===== src/rtl/bus_arb_pkg.sv =====
// bus_arb_pkg
//   Shared types and helpers for the 4-source round-robin bus arbiter.
//   Contents:
//     state_t        arbiter state {IDLE, GRANT, TURNAROUND}
//     NUM_REQ        number of bus sources (4)
//     owner_t        2-bit source index
//     owner_to_nsel  owner index -> active-low 4-bit select vector
package bus_arb_pkg;

   typedef enum logic [1:0] {
      IDLE       = 2'd0,
      GRANT      = 2'd1,
      TURNAROUND = 2'd2
   } state_t;

   localparam int unsigned NUM_REQ = 4;

   typedef logic [1:0] owner_t;

   function automatic logic [NUM_REQ-1:0] owner_to_nsel(input owner_t idx);
      logic [NUM_REQ-1:0] nsel;
      nsel      = '1;
      nsel[idx] = 1'b0;
      return nsel;
   endfunction

endpackage


===== src/rtl/rr_pick4.sv =====
// rr_pick4
//   Combinational 4-way round-robin priority picker. Returns the first set
//   request bit searching PTR, PTR+1, ... (mod 4).
//   Ports:
//     REQ   [3:0] in   request vector (bit0 = A ... bit3 = D)
//     PTR   [1:0] in   index with highest priority
//     VALID       out  at least one request set
//     IDX   [1:0] out  winning index (equals PTR when VALID is low)
module rr_pick4
   import bus_arb_pkg::*;
(
   input  logic [NUM_REQ-1:0] REQ,
   input  owner_t             PTR,
   output logic               VALID,
   output owner_t             IDX
);

   owner_t cand;

   always_comb begin
      VALID = 1'b0;
      IDX   = PTR;
      cand  = PTR;
      for (int unsigned i = 0; i < NUM_REQ; i++) begin
         // owner_t arithmetic wraps mod 4, giving the rotating search order
         cand = PTR + owner_t'(i);
         if (!VALID && REQ[cand]) begin
            VALID = 1'b1;
            IDX   = cand;
         end
      end
   end

endmodule


===== src/rtl/bus_arbiter4_decoded.sv =====
// bus_arbiter4_decoded
//   Round-robin arbiter driving the active-low enables of a 4:1 decoded
//   tri-state bus mux. At most one select is low at any time, and a
//   break-before-make gap of DEAD_CYCLES all-high cycles separates owners.
//   All outputs come straight from flops; reset is asynchronous so the bus
//   is released immediately on RST.
//   Optional feature (macro BUS_ARB_TIMEOUT_EN): an owner that has held the
//   bus MAX_HOLD cycles is forced off when another source is requesting.
//   Parameters:
//     DEAD_CYCLES  all-high cycles between grants (>= 1)
//     MAX_HOLD     hold limit, used only with BUS_ARB_TIMEOUT_EN
//     HOLD_W       hold counter width, 2**HOLD_W > MAX_HOLD
//   Ports:
//     CLK              in   clock, rising edge
//     RST              in   asynchronous active-high reset
//     REQ      [3:0]   in   level requests, bit0 = A ... bit3 = D
//     N_SEL_A..N_SEL_D out  active-low bus enables (registered)
//     GNT      [3:0]   out  one-hot active-high grant (~N_SEL_D..N_SEL_A)
//     OWNER    [1:0]   out  current or most recent owner
//     BUSY             out  high in GRANT and TURNAROUND
module bus_arbiter4_decoded
   import bus_arb_pkg::*;
#(
   parameter int unsigned DEAD_CYCLES = 1,
   parameter int unsigned MAX_HOLD    = 16,
   parameter int unsigned HOLD_W      = 5
) (
   input  logic               CLK,
   input  logic               RST,
   input  logic [NUM_REQ-1:0] REQ,
   output logic               N_SEL_A,
   output logic               N_SEL_B,
   output logic               N_SEL_C,
   output logic               N_SEL_D,
   output logic [NUM_REQ-1:0] GNT,
   output logic [1:0]         OWNER,
   output logic               BUSY
);

   localparam int unsigned    DEAD_W    = (DEAD_CYCLES > 1) ? $clog2(DEAD_CYCLES) : 1;
   localparam logic [DEAD_W-1:0] DEAD_INIT = DEAD_W'(DEAD_CYCLES - 1);

   if (DEAD_CYCLES < 1 || (2 ** HOLD_W) <= MAX_HOLD) begin : g_param_check
      $error("bus_arbiter4_decoded: DEAD_CYCLES must be >= 1 and 2**HOLD_W > MAX_HOLD");
   end

   state_t             state_q, state_n;
   logic [NUM_REQ-1:0] nsel_q, nsel_n;
   owner_t             owner_q, owner_n;
   owner_t             ptr_q, ptr_n;
   logic [DEAD_W-1:0]  dead_q, dead_n;
   logic               busy_q, busy_n;

   logic               pick_valid;
   owner_t             pick_idx;
   logic               timeout_hit;
   logic               release_bus;

`ifdef BUS_ARB_TIMEOUT_EN
   logic [HOLD_W-1:0]  hold_q, hold_n;
   logic               others_req;

   // In GRANT nsel_q is high everywhere except the owner, so it masks the
   // owner out of REQ.
   assign others_req  = |(REQ & nsel_q);
   assign timeout_hit = (hold_q == HOLD_W'(MAX_HOLD - 1)) && others_req;
`else
   assign timeout_hit = 1'b0;
`endif

   rr_pick4 u_pick (
      .REQ   (REQ),
      .PTR   (ptr_q),
      .VALID (pick_valid),
      .IDX   (pick_idx)
   );

   always_ff @(posedge CLK or posedge RST) begin
      if (RST) begin
         state_q <= IDLE;
         nsel_q  <= '1;
         owner_q <= '0;
         ptr_q   <= '0;
         dead_q  <= '0;
         busy_q  <= 1'b0;
`ifdef BUS_ARB_TIMEOUT_EN
         hold_q  <= '0;
`endif
      end else begin
         state_q <= state_n;
         nsel_q  <= nsel_n;
         owner_q <= owner_n;
         ptr_q   <= ptr_n;
         dead_q  <= dead_n;
         busy_q  <= busy_n;
`ifdef BUS_ARB_TIMEOUT_EN
         hold_q  <= hold_n;
`endif
      end
   end

   always_comb begin
      state_n     = state_q;
      nsel_n      = nsel_q;
      owner_n     = owner_q;
      ptr_n       = ptr_q;
      dead_n      = dead_q;
      release_bus = 1'b0;
`ifdef BUS_ARB_TIMEOUT_EN
      hold_n      = hold_q;
`endif

      case (state_q)
         GRANT: begin
            release_bus = !REQ[owner_q] || timeout_hit;
            if (release_bus) begin
               nsel_n  = '1;
               dead_n  = DEAD_INIT;
               state_n = TURNAROUND;
            end
`ifdef BUS_ARB_TIMEOUT_EN
            else if (hold_q != HOLD_W'(MAX_HOLD)) begin
               hold_n = hold_q + 1'b1;
            end
`endif
         end

         // IDLE and the last TURNAROUND cycle share one arbitration path.
         default: begin
            if (state_q == TURNAROUND && dead_q != '0) begin
               dead_n = dead_q - 1'b1;
            end else if (pick_valid) begin
               state_n = GRANT;
               nsel_n  = owner_to_nsel(pick_idx);
               owner_n = pick_idx;
               ptr_n   = pick_idx + 1'b1;
`ifdef BUS_ARB_TIMEOUT_EN
               hold_n  = '0;
`endif
            end else begin
               state_n = IDLE;
            end
         end
      endcase

      busy_n = (state_n != IDLE);
   end

   assign N_SEL_A = nsel_q[0];
   assign N_SEL_B = nsel_q[1];
   assign N_SEL_C = nsel_q[2];
   assign N_SEL_D = nsel_q[3];
   assign GNT     = ~nsel_q;
   assign OWNER   = owner_q;
   assign BUSY    = busy_q;

endmodule


===== config.mk =====
export PLATFORM = asap7
export DESIGN_NAME = bus_arbiter4_decoded
export DESIGN_NICKNAME = d
export VERILOG_FILES = /design/src/rtl/bus_arb_pkg.sv /design/src/rtl/rr_pick4.sv /design/src/rtl/bus_arbiter4_decoded.sv
export SDC_FILE = /design/constraint.sdc
export NUM_CORES = 1
export LEC_CHECK = 0
export BUFFER_PORTS_ARGS = -buffer_cell BUFx4_ASAP7_75t_R
export CELL_PAD_IN_SITES_DETAIL_PLACEMENT = 1
export CELL_PAD_IN_SITES_GLOBAL_PLACEMENT = 2
export CORE_MARGIN = 1.2
export CORE_UTILIZATION = 39
export CORNER = BC
export CTS_BUF_LIST = BUFx4_ASAP7_75t_R
export CTS_CLUSTER_DIAMETER = 20
export DETAILED_ROUTE_END_ITERATION = 8
export MAX_ROUTING_LAYER = M5
export PLACE_DENSITY = 0.88
export SYNTH_ARGS = -nofsm -noshare
export SYNTH_HDL_FRONTEND = slang
export SYNTH_SLANG_ARGS = --single-unit

===== constraint.sdc =====
# times in ps, capacitances in fF
create_clock -name CLK -period 250 [get_ports CLK]
set_input_delay 25 -clock CLK [delete_from_list [all_inputs] [get_ports CLK]]
set_output_delay 25 -clock CLK [all_outputs]
set_load 0.5 [all_outputs]

==> results of run 1 <==
[flip-flops by register name (all words and copies together) (netlist names)]
signal,cells
OWNER,2
BUSY,1
state_q,2
nsel_q,4
ptr_q,2
dead_q,1
[path summary, 6_finish.rpt]
path | start | to
max | ptr_q[1] | nsel_q[2]
min | RST | dead_q
max reg2reg | ptr_q[1] | nsel_q[2]
min reg2reg | nsel_q[3] | nsel_q[3]
max in group asynchronous | RST | nsel_q[0]
min in group CLK | REQ[3] | nsel_q[3]
[routing by layer]
layer | vias to the layer above | wire, um
M5 | 0 | 11
M2 | 379 | 78
M3 | 28 | 87
M7 | - | 0
M1 | 271 | -
M6 | 0 | 0
M4 | 9 | 8
[layout make-up]
type / instances / area, um^2
inverters: 13 / 0.569
multi-input cells: 40 / 4.72
clock buffers: 3 / 0.306
repair buffers: 16 / 1.63
flip-flops and latches: 12 / 4.55
well taps: 36 / 1.05
clock inverters: 1 / 0.0583
tie cells: 12 / 0.525
fillers: 186 / 10.7
[cells by family after synthesis]
logic type      share of synthesized area (%)
flops                                    45.7
compound gates                           24.3
other cells                             0.439
buf+inv                                  6.44
xor+xnor                                 1.76
simple gates                             21.4
[placed cells by master, fill, tap and decap left out, drive strengths merged]
cell type and n:
AND2 1, OA21 2, DFFASRHQN 12, OR3 4, INV 14, TIEHI 12
XNOR2 1, OA211 2, AND5 1, AOI22 3, BUF 19, AO21 2
NAND2 6, NOR2 4, NAND3 1, AO22 3, OA31 1, AOI21 5
AO222 1, NOR3 1, OR2 2
[through the flow]
step	utilization, %	setup WS [ps]	cell area (um^2)	hold slack [ps]
2_1_floorplan	-	74.3	10.4	27.9
3_3_place_gp	54.0	71.0	13.0	40.3
3_5_place_dp	54.0	67.5	13.0	40.8
4_1_cts	55.6	65.2	13.4	11.1
5_1_grt	55.6	60.7	13.4	11.3
6_report	55.6	64.6	13.4	10.3
[report_power, final]
part	switching [mW]	total, mW	internal [mW]	leakage, nW
Sequential	0.0303	0.142	0.112	1.46
Combinational	0.112	0.224	0.112	4.85
Clock	0.0259	0.0558	0.0299	0.261
Total	0.168	0.422	0.254	6.57
==> impl_metrics.env, run 1 <==
export IMPL_drive_gt1_share_pct=33.0
export IMPL_die_w_um=7.45
export IMPL_antenna_cells=0
export IMPL_design_core_area_um2=24.1
export IMPL_status="complete, no violations"
export IMPL_cp_arrival_ps=208
export IMPL_period_share_pct=74.1
export IMPL_max_slew_margin_rel_pct=74.5
export IMPL_instances_no_fill=133
export IMPL_drv_slew=0
export IMPL_cp_depth=5
export IMPL_cp_end_kind="flop"
export IMPL_clk_latency_ps=36
export IMPL_critPathSlowestCell="DFFASRHQNx1"
export IMPL_cts_tree="built"
export IMPL_overflow=0
export IMPL_m4_usage_pct=0.941
export IMPL_synth_most_common_cell="INVx1"
export IMPL_rsz0062_at_grt="false"
export IMPL_path_buf_inv=1
export IMPL_cts_clk_slew_worst_paths_ps=13
export IMPL_drtIter0Drc=20
export IMPL_fmax_mhz=5400
export IMPL_clockBufferDepth=2
export IMPL_fin_crit_ps=185
export IMPL_synth_async_reset_ratio_pct=100
export IMPL_crit_family="compound AO/OA/AOI/OAI gates"
export IMPL_area_growth_syn_to_layout_pct=34.7
export IMPL_cts_sinks=12
export IMPL_num_vias=687
export IMPL_grtUsageTotal_pct=5.71
export IMPL_viasPerCell=5.17
export IMPL_rows=18
export IMPL_worstPathCellList="INVx1, AO22x1, AO222x2, AND5x1, AOI21x1"
export IMPL_hold_path_class="input port to async pin"
export IMPL_root_buffer="BUFx4"
export IMPL_cts_buffers=3
export IMPL_busiest_layer="M2"
export IMPL_dp_cells=129
export IMPL_ant_nets=0
export IMPL_ctsResizeCount=0
export IMPL_syn_avg_cell_area_um2=0.149
export IMPL_place_congestion=0.511
export IMPL_finalPower_mw=0.422
export IMPL_synth_area_leader_cell="DFFASRHQNx1"
export IMPL_yosysWarnings=1
export IMPL_io_buffers=16
export IMPL_post_drt_wl_per_cell_um=1.39
export IMPL_pin_count=17
export IMPL_syn_area_um2=9.96
export IMPL_nNetsFinal=104
export IMPL_hold_buffers=0
export IMPL_m2_usage_pct=9.66
export IMPL_worstMarginPinSlew_ps=81.7
export IMPL_ys_types=23
export IMPL_fin_setup_tns_ps=0
export IMPL_ys_top_cells_by_count="INVx1 (13), DFFASRHQNx1 (12), NAND2x1 (6)"
export IMPL_initial_core_util_pct=41.2
export IMPL_grt_pass1_vias=683
export IMPL_max_cap_violations=0
export IMPL_synth_seq_area_share_pct=45.7
export IMPL_fin_worst_skew_ps=1.28
export IMPL_finalSetupViolCount=0
export IMPL_peakVddDrop_mv=8.03
export IMPL_htree_levels=1
export IMPL_drc=0
export IMPL_postCtsSetupBuffers=0
export IMPL_grt_max_degree=13
export IMPL_use_m3_pct=8.04
export IMPL_synth_area_top_cells="DFFASRHQNx1 (46%), AOI21x1 (5.9%), INVx1 (5.7%)"
export IMPL_crit_fanout=5
export IMPL_die_h_um=7.45
export IMPL_power_density_nw_per_um2=31500
export IMPL_crit_path_start_kind="flop"
export IMPL_syn_inst=67
export IMPL_grt_pass1_wl_um=312
export IMPL_dp_hpwl_um=152
export IMPL_dieArea_um2=55.5
export IMPL_hold_violations=0
export IMPL_synth_seq_cells=12
export IMPL_yosysTopAreaCellShare_pct=45.7
export IMPL_reg2reg_depth=5
export IMPL_slowest_delay_ps=54
export IMPL_dr_pass1_iters=2
export IMPL_path_class="flop to flop"
export IMPL_drt_wl_total_um=185
export IMPL_ys_flop_type="DFFASRHQNx1"
export IMPL_timing_reg2reg_setup_slack_ps=65
export IMPL_leakage_nw=6.57
export IMPL_critical_path_required_ps=273
Power figures use the tool's default switching activity.
==> inputs of run 2 (changes only) <==
--- a/config.mk
+++ b/config.mk
@@ -9,13 +9,13 @@
 export CELL_PAD_IN_SITES_DETAIL_PLACEMENT = 1
 export CELL_PAD_IN_SITES_GLOBAL_PLACEMENT = 2
 export CORE_MARGIN = 1.2
-export CORE_UTILIZATION = 39
+export CORE_UTILIZATION = 37
 export CORNER = BC
 export CTS_BUF_LIST = BUFx4_ASAP7_75t_R
 export CTS_CLUSTER_DIAMETER = 20
 export DETAILED_ROUTE_END_ITERATION = 8
 export MAX_ROUTING_LAYER = M5
-export PLACE_DENSITY = 0.88
+export PLACE_DENSITY = 0.84
 export SYNTH_ARGS = -nofsm -noshare
 export SYNTH_HDL_FRONTEND = slang
 export SYNTH_SLANG_ARGS = --single-unit
==> constraint.sdc (replaced) <==
# times in ps, capacitances in fF
create_clock -name CLK -period 175 [get_ports CLK]
set_input_delay 17.5 -clock CLK [delete_from_list [all_inputs] [get_ports CLK]]
set_output_delay 17.5 -clock CLK [all_outputs]
set_load 0.5 [all_outputs]
==> run 2 against run 1 <==
  * Sequential share of layout area shrank 0.72 points
  * Clock power up 31%
  * Global-route usage rose by 0.073 points
  * Total power grew 49%
  * Highest routed layer unchanged
  * Critical endpoint unchanged
  * Worst setup slack worse by 58 ps
  * Cell count up 2.3%
  * Utilization shrank 0.58 points
  * Sequential cell count is the same
==> impl_metrics.env, run 2 (same netlist as run 1, synthesis figures left out) <==
export IMPL_fillCellCount=184
export IMPL_cts_sinks=12
export IMPL_post_route_util_pct=55.0
export IMPL_cts_tree="built"
export IMPL_fin_setup_tns_ps=0
export IMPL_drt_wl_total_um=191
export IMPL_period_share_pct=96.5
export IMPL_hold_path_class="input port to async pin"
export IMPL_initial_core_util_pct=39.9
export IMPL_nNetsFinal=108
export IMPL_place_congestion=0.522
export IMPL_grtUsageTotal_pct=5.79
export IMPL_cp_arrival_ps=191
export IMPL_path_class="flop to flop"
export IMPL_ctsResizeCount=0
export IMPL_grt_max_degree=13
export IMPL_critical_path_required_ps=197
export IMPL_max_cap_violations=0
export IMPL_finalSetupViolCount=0
export IMPL_post_drt_wl_per_cell_um=1.40
export IMPL_pin_count=17
export IMPL_fin_crit_ps=169
export IMPL_setup_ws_ps=6.16
export IMPL_swShare_pct=38.9
export IMPL_combPwrFrac_pct=56.7
export IMPL_dr_pass1_iters=2
export IMPL_power_switching_mw=0.244
export IMPL_max_slew_margin_rel_pct=73.8
export IMPL_rsz0062_at_grt="false"
export IMPL_rows=18
export IMPL_cts_buffers=3
export IMPL_cts_clk_slew_worst_paths_ps=12
export IMPL_htree_levels=1
export IMPL_worstPathCellList="INVx1, AO22x1, AO222x2, AND5x1, AOI21x1"
export IMPL_final_common_cell="BUFx4"
export IMPL_drc=0
export IMPL_status="complete, no violations"
export IMPL_grt_pass1_vias=694
export IMPL_drv_slew=0
export IMPL_hold_violations=0
export IMPL_die_w_um=7.59
export IMPL_pwr_share_seq_pct=31.6
export IMPL_clockBufferDepth=2
export IMPL_power_density_nw_per_um2=45800
export IMPL_leakage_nw=6.79
export IMPL_drtIter0Drc=17
export IMPL_overflow=0
export IMPL_dieArea_um2=57.6
export IMPL_io_buffers=16
export IMPL_fin_worst_skew_ps=1.08
export IMPL_viasPerCell=5.11
export IMPL_clk_latency_ps=36
export IMPL_regMostFlops="nsel_q"
export IMPL_area_growth_syn_to_layout_pct=37.6
export IMPL_critPathSlowestCell="DFFASRHQNx1"
export IMPL_crit_fanout=4
export IMPL_peakVddDrop_mv=12.1
export IMPL_p_int_mw=0.384
export IMPL_antenna_cells=0
export IMPL_die_h_um=7.59
export IMPL_slowest_delay_ps=47
export IMPL_fmax_mhz=5920
export IMPL_grt_pass1_wl_um=320
export IMPL_final_cell_mix="BUFx4 (19), INVx1 (13), DFFASRHQNx1 (12), TIEHIx1 (12), NAND2x1 (6)"
export IMPL_clkPwrFrac_pct=11.7
export IMPL_design_core_area_um2=24.9
export IMPL_num_vias=695
export IMPL_pre_cts_ws_ps=7.70
export IMPL_dp_hpwl_um=154
export IMPL_cp_end_kind="flop"
export IMPL_hold_buffers=0
export IMPL_crit_path_start_kind="flop"
export IMPL_postCtsSetupBuffers=0
export IMPL_ant_nets=0
export IMPL_worstMarginPinSlew_ps=83.8
export IMPL_root_buffer="BUFx4"
export IMPL_largest_register_ffs=4
export IMPL_drive_gt1_share_pct=35.0
[run 2: cell types whose count changed in the layout (fill, tap and decap cells not counted)]
cell / change
BUFx3: +4
INVx2: -1
[run 2: metrics by stage]
| stage | hold slack (ps) | power [mW] | cells | area, um^2 |
|---|---|---|---|---|
| after floorplan | 20.4 | 0.445 | 78 | 10.4 |
| after global placement | 39.7 | 0.556 | 133 | 13.4 |
| after detailed placement | 40.5 | 0.559 | 133 | 13.4 |
| after CTS | 4.37 | 0.633 | 136 | 13.7 |
| after global routing | 4.75 | 0.656 | 136 | 13.7 |
| final | 4.53 | 0.628 | 136 | 13.7 |
[run 2: layer usage]
layer	global-route usage, %	up-vias	wire, um
M1	-	278	-
M2	9.92	382	84
M3	7.72	30	84
M4	1.42	5	13
M5	2.92	0	8
M6	-	0	0
M7	-	-	0
[run 2: path summary, 6_finish.rpt]
check	from	to	slack [ps]	depth (start not counted)
worst max-delay path	ptr_q[1]	nsel_q[2]	6	5
worst min-delay path	RST	BUSY	5	2
worst max register to register	ptr_q[1]	nsel_q[2]	6	5
worst min register to register	dead_q	dead_q	40	1
max in group asynchronous	RST	nsel_q[0]	132	2
min in group CLK	REQ[3]	nsel_q[3]	17	4
[run 2: layout make-up]
type	instances	area (um^2)	area share, %
Tie cell	12	0.525	3.83
Clock buffer	3	0.306	2.23
Inverter	13	0.569	4.15
Timing Repair Buffer	20	1.98	14.5
Sequential cell	12	4.55	33.2
Multi-Input combinational cell	40	4.72	34.5
Tap cell	36	1.05	7.66
[run 2: power groups by stage]
stage               registers [mW]  clock network (mW)  logic (mW)
floorplan                    0.193                   0       0.252
global placement             0.200                   0       0.356
detailed placement           0.201                   0       0.358
CTS                          0.199              0.0741       0.360
global route                 0.202              0.0777       0.377
finish                       0.198              0.0733       0.356
[run 2: critical path: cells and delay by family (launching register included)]
kind	cells	cell delay [ps]
buf+inv	1	14
simple gates	1	25
flops	1	47
compound gates	3	69
==> inputs of run 3 (changes only) <==
--- a/config.mk
+++ b/config.mk
@@ -9,13 +9,15 @@
 export CELL_PAD_IN_SITES_DETAIL_PLACEMENT = 1
 export CELL_PAD_IN_SITES_GLOBAL_PLACEMENT = 2
 export CORE_MARGIN = 1.2
-export CORE_UTILIZATION = 37
+export CORE_UTILIZATION = 36
 export CORNER = BC
 export CTS_BUF_LIST = BUFx4_ASAP7_75t_R
 export CTS_CLUSTER_DIAMETER = 20
 export DETAILED_ROUTE_END_ITERATION = 8
 export MAX_ROUTING_LAYER = M5
-export PLACE_DENSITY = 0.84
+export PLACE_DENSITY = 0.83
 export SYNTH_ARGS = -nofsm -noshare
 export SYNTH_HDL_FRONTEND = slang
+export SYNTH_HIERARCHICAL = 1
+export SYNTH_MINIMUM_KEEP_SIZE = 0
 export SYNTH_SLANG_ARGS = --single-unit
==> constraint.sdc (replaced) <==
# times in ps, capacitances in fF
create_clock -name CLK -period 160 [get_ports CLK]
set_input_delay 16 -clock CLK [delete_from_list [all_inputs] [get_ports CLK]]
set_output_delay 16 -clock CLK [all_outputs]
set_load 0.5 [all_outputs]
==> run 3 against run 2 <==
  * The run now ends with negative setup slack unresolved
  * Largest power group unchanged
  * Clock skew is 0.32 ps higher
  * Critical endpoint is now ptr_q[1]
  * Wire length is 27% higher
  * Area after synthesis is 12% higher
  * Largest cell class unchanged
==> impl_metrics.env, run 3 <==
export IMPL_status="complete, but fails checks"
export IMPL_violations="negative setup slack"
export IMPL_root_buffer="BUFx4"
export IMPL_finalSetupViolCount=7
export IMPL_num_vias=872
export IMPL_regMostFlops="nsel_q"
export IMPL_grt_pass1_wl_um=403
export IMPL_final_common_cell="BUFx4"
export IMPL_antenna_cells=0
export IMPL_cts_tree="built"
export IMPL_ys_flop_type="DFFASRHQNx1"
export IMPL_clk_latency_ps=36
export IMPL_viasPerCell=5.48
export IMPL_synth_seq_cells=12
export IMPL_drtIter0Drc=27
export IMPL_power_switching_mw=0.270
export IMPL_peakVddDrop_mv=21.3
export IMPL_crit_path_start_kind="flop"
export IMPL_drive_gt1_share_pct=46.2
export IMPL_hold_violations=0
export IMPL_critical_path_required_ps=185
export IMPL_pin_count=17
export IMPL_hold_path_class="input port to async pin"
export IMPL_drv_slew=0
export IMPL_dieArea_um2=63.3
export IMPL_ant_nets=0
export IMPL_fin_crit_ps=168
export IMPL_yosysWarnings=33
export IMPL_power_density_nw_per_um2=48700
export IMPL_clkPwrFrac_pct=11.9
export IMPL_htree_levels=1
export IMPL_dr_pass1_iters=2
export IMPL_timing_reg2reg_setup_slack_ps=-8
export IMPL_worstMarginPinSlew_ps=83.9
export IMPL_largest_register_ffs=4
export IMPL_drt_wl_total_um=243
export IMPL_synth_seq_area_share_pct=40.9
export IMPL_clockBufferDepth=2
export IMPL_place_congestion=0.510
export IMPL_syn_area_um2=11.1
export IMPL_rows=20
export IMPL_area_growth_syn_to_layout_pct=36.0
export IMPL_pwr_share_seq_pct=27.7
export IMPL_ys_top_cells_by_count="INVx1 (14), DFFASRHQNx1 (12), AO21x1 (10)"
export IMPL_final_cell_mix="BUFx4 (19), INVx1 (13), DFFASRHQNx1 (12), TIEHIx1 (12), AO21x1 (10)"
export IMPL_combPwrFrac_pct=60.4
export IMPL_drc=0
export IMPL_ys_types=25
export IMPL_synth_async_reset_ratio_pct=100
export IMPL_overflow=0
export IMPL_swShare_pct=36.7
export IMPL_pre_cts_ws_ps=-6.13
export IMPL_grt_pass1_vias=875
export IMPL_dp_hpwl_um=184
export IMPL_syn_inst=84
export IMPL_yosysTopAreaCellShare_pct=40.9
export IMPL_fmax_mhz=5940
export IMPL_setup_ws_ps=-8.34
export IMPL_cp_arrival_ps=193
export IMPL_grtUsageTotal_pct=6.91
export IMPL_postCtsSetupBuffers=0
export IMPL_fin_setup_tns_ps=-30.4
export IMPL_die_h_um=7.96
export IMPL_grt_max_degree=13
export IMPL_ctsResizeCount=0
export IMPL_finalPower_mw=0.737
export IMPL_hold_buffers=0
export IMPL_synth_area_leader_cell="DFFASRHQNx1"
export IMPL_initial_core_util_pct=37.4
export IMPL_synth_area_top_cells="DFFASRHQNx1 (41%), AO21x1 (7.9%), OA22x2 (7.9%)"
export IMPL_fin_worst_skew_ps=1.40
export IMPL_p_int_mw=0.467
export IMPL_path_class="flop to flop"
export IMPL_cts_clk_slew_worst_paths_ps=13
export IMPL_synth_most_common_cell="INVx1"
export IMPL_crit_fanout=5
export IMPL_cts_buffers=3
export IMPL_max_slew_margin_rel_pct=73.8
export IMPL_period_share_pct=105
export IMPL_io_buffers=16
export IMPL_die_w_um=7.96
export IMPL_post_drt_wl_per_cell_um=1.53
export IMPL_nNetsFinal=126
export IMPL_design_core_area_um2=29.7
export IMPL_cts_sinks=12
export IMPL_cp_end_kind="flop"
export IMPL_syn_avg_cell_area_um2=0.132
export IMPL_rsz0062_at_grt="true"
export IMPL_leakage_nw=8.01
export IMPL_max_cap_violations=0
[run 3: cell types whose count changed after synthesis, sizes merged, moves of 4 or more]
cell / delta
AO21: +8
INV: +7
OA22: +6
OA21: +5
NOR2: -4
[run 3: timing repair]
| item | 4_1_cts | 5_1_grt |
|---|---|---|
| pin swaps | 0 | 1 |
| setup endpoints to repair | 7 | 7 |
| cloned | 0 | 0 |
[run 3: area by class of cell]
type | count | area, um^2
Tap cell | 40 | 1.17
Sequential cell | 12 | 4.55
Timing Repair Buffer | 22 | 2.22
Clock buffer | 3 | 0.306
Fill cell | 219 | 14.6
Tie cell | 12 | 0.525
Multi-Input combinational cell | 49 | 5.31
Inverter | 20 | 1.01
Clock inverter | 1 | 0.0583
[run 3: per-stage QoR]
stage | instance area, um^2 | util, % | cells | hold slack [ps]
finish | 15.1 | 50.9 | 159 | 1.70
global route | 15.1 | 50.9 | 159 | 3.99
CTS | 15.1 | 50.9 | 159 | 2.44
detailed placement | 14.8 | 49.7 | 155 | 41.4
global placement | 14.8 | 49.7 | 155 | 40.6
floorplan | 11.6 | - | 95 | 18.9
[run 3: worst max-delay path, stage by stage (launching register included)]
cell	delay, ps
DFFASRHQNx1	42
INVx2	13
AO21x1	14
OA21x2	16
OA222x2	29
XOR2x2	27
OA21x2	14
[run 3: cells by family after synthesis]
family	count (synthesis)	share of synthesized area, %
xor gates and xnor gates	1	1.44
and+or+nand+nor	18	15.2
DFF	12	40.9
buffers and inverters	22	11.0
AOI/OAI and AO/OA	30	31.1
other	1	0.393
[run 3: final timing paths]
path	from	end	cells after the start
max	ptr_q[1]	ptr_q[1]	6
min	RST	ptr_q[0]	2
max reg2reg	ptr_q[1]	ptr_q[1]	6
min reg2reg	dead_q	dead_q	1
max in group asynchronous	RST	nsel_q[3]	2
min in group CLK	REQ[3]	state_q[0]	4
[run 3: power groups by stage]
stage | Combinational, mW | Sequential, mW | Clock, mW
detailed placement | 0.445 | 0.207 | 0
CTS | 0.447 | 0.205 | 0.0891
finish | 0.445 | 0.204 | 0.0878
global placement | 0.441 | 0.207 | 0
floorplan | 0.318 | 0.208 | 0
global route | 0.469 | 0.207 | 0.0932
[run 3: layer usage]
layer  share of wire, %  wire, um  global-route usage (%)  up-vias
M3                   49       118                    10.4       35
M5                  3.7         9                    2.02        0
M7                    0         0                       -        -
M2                   42       101                    11.6      483
M1                    -         -                       -      343
M6                    0         0                       -        0
M4                  5.8        14                    1.90       11
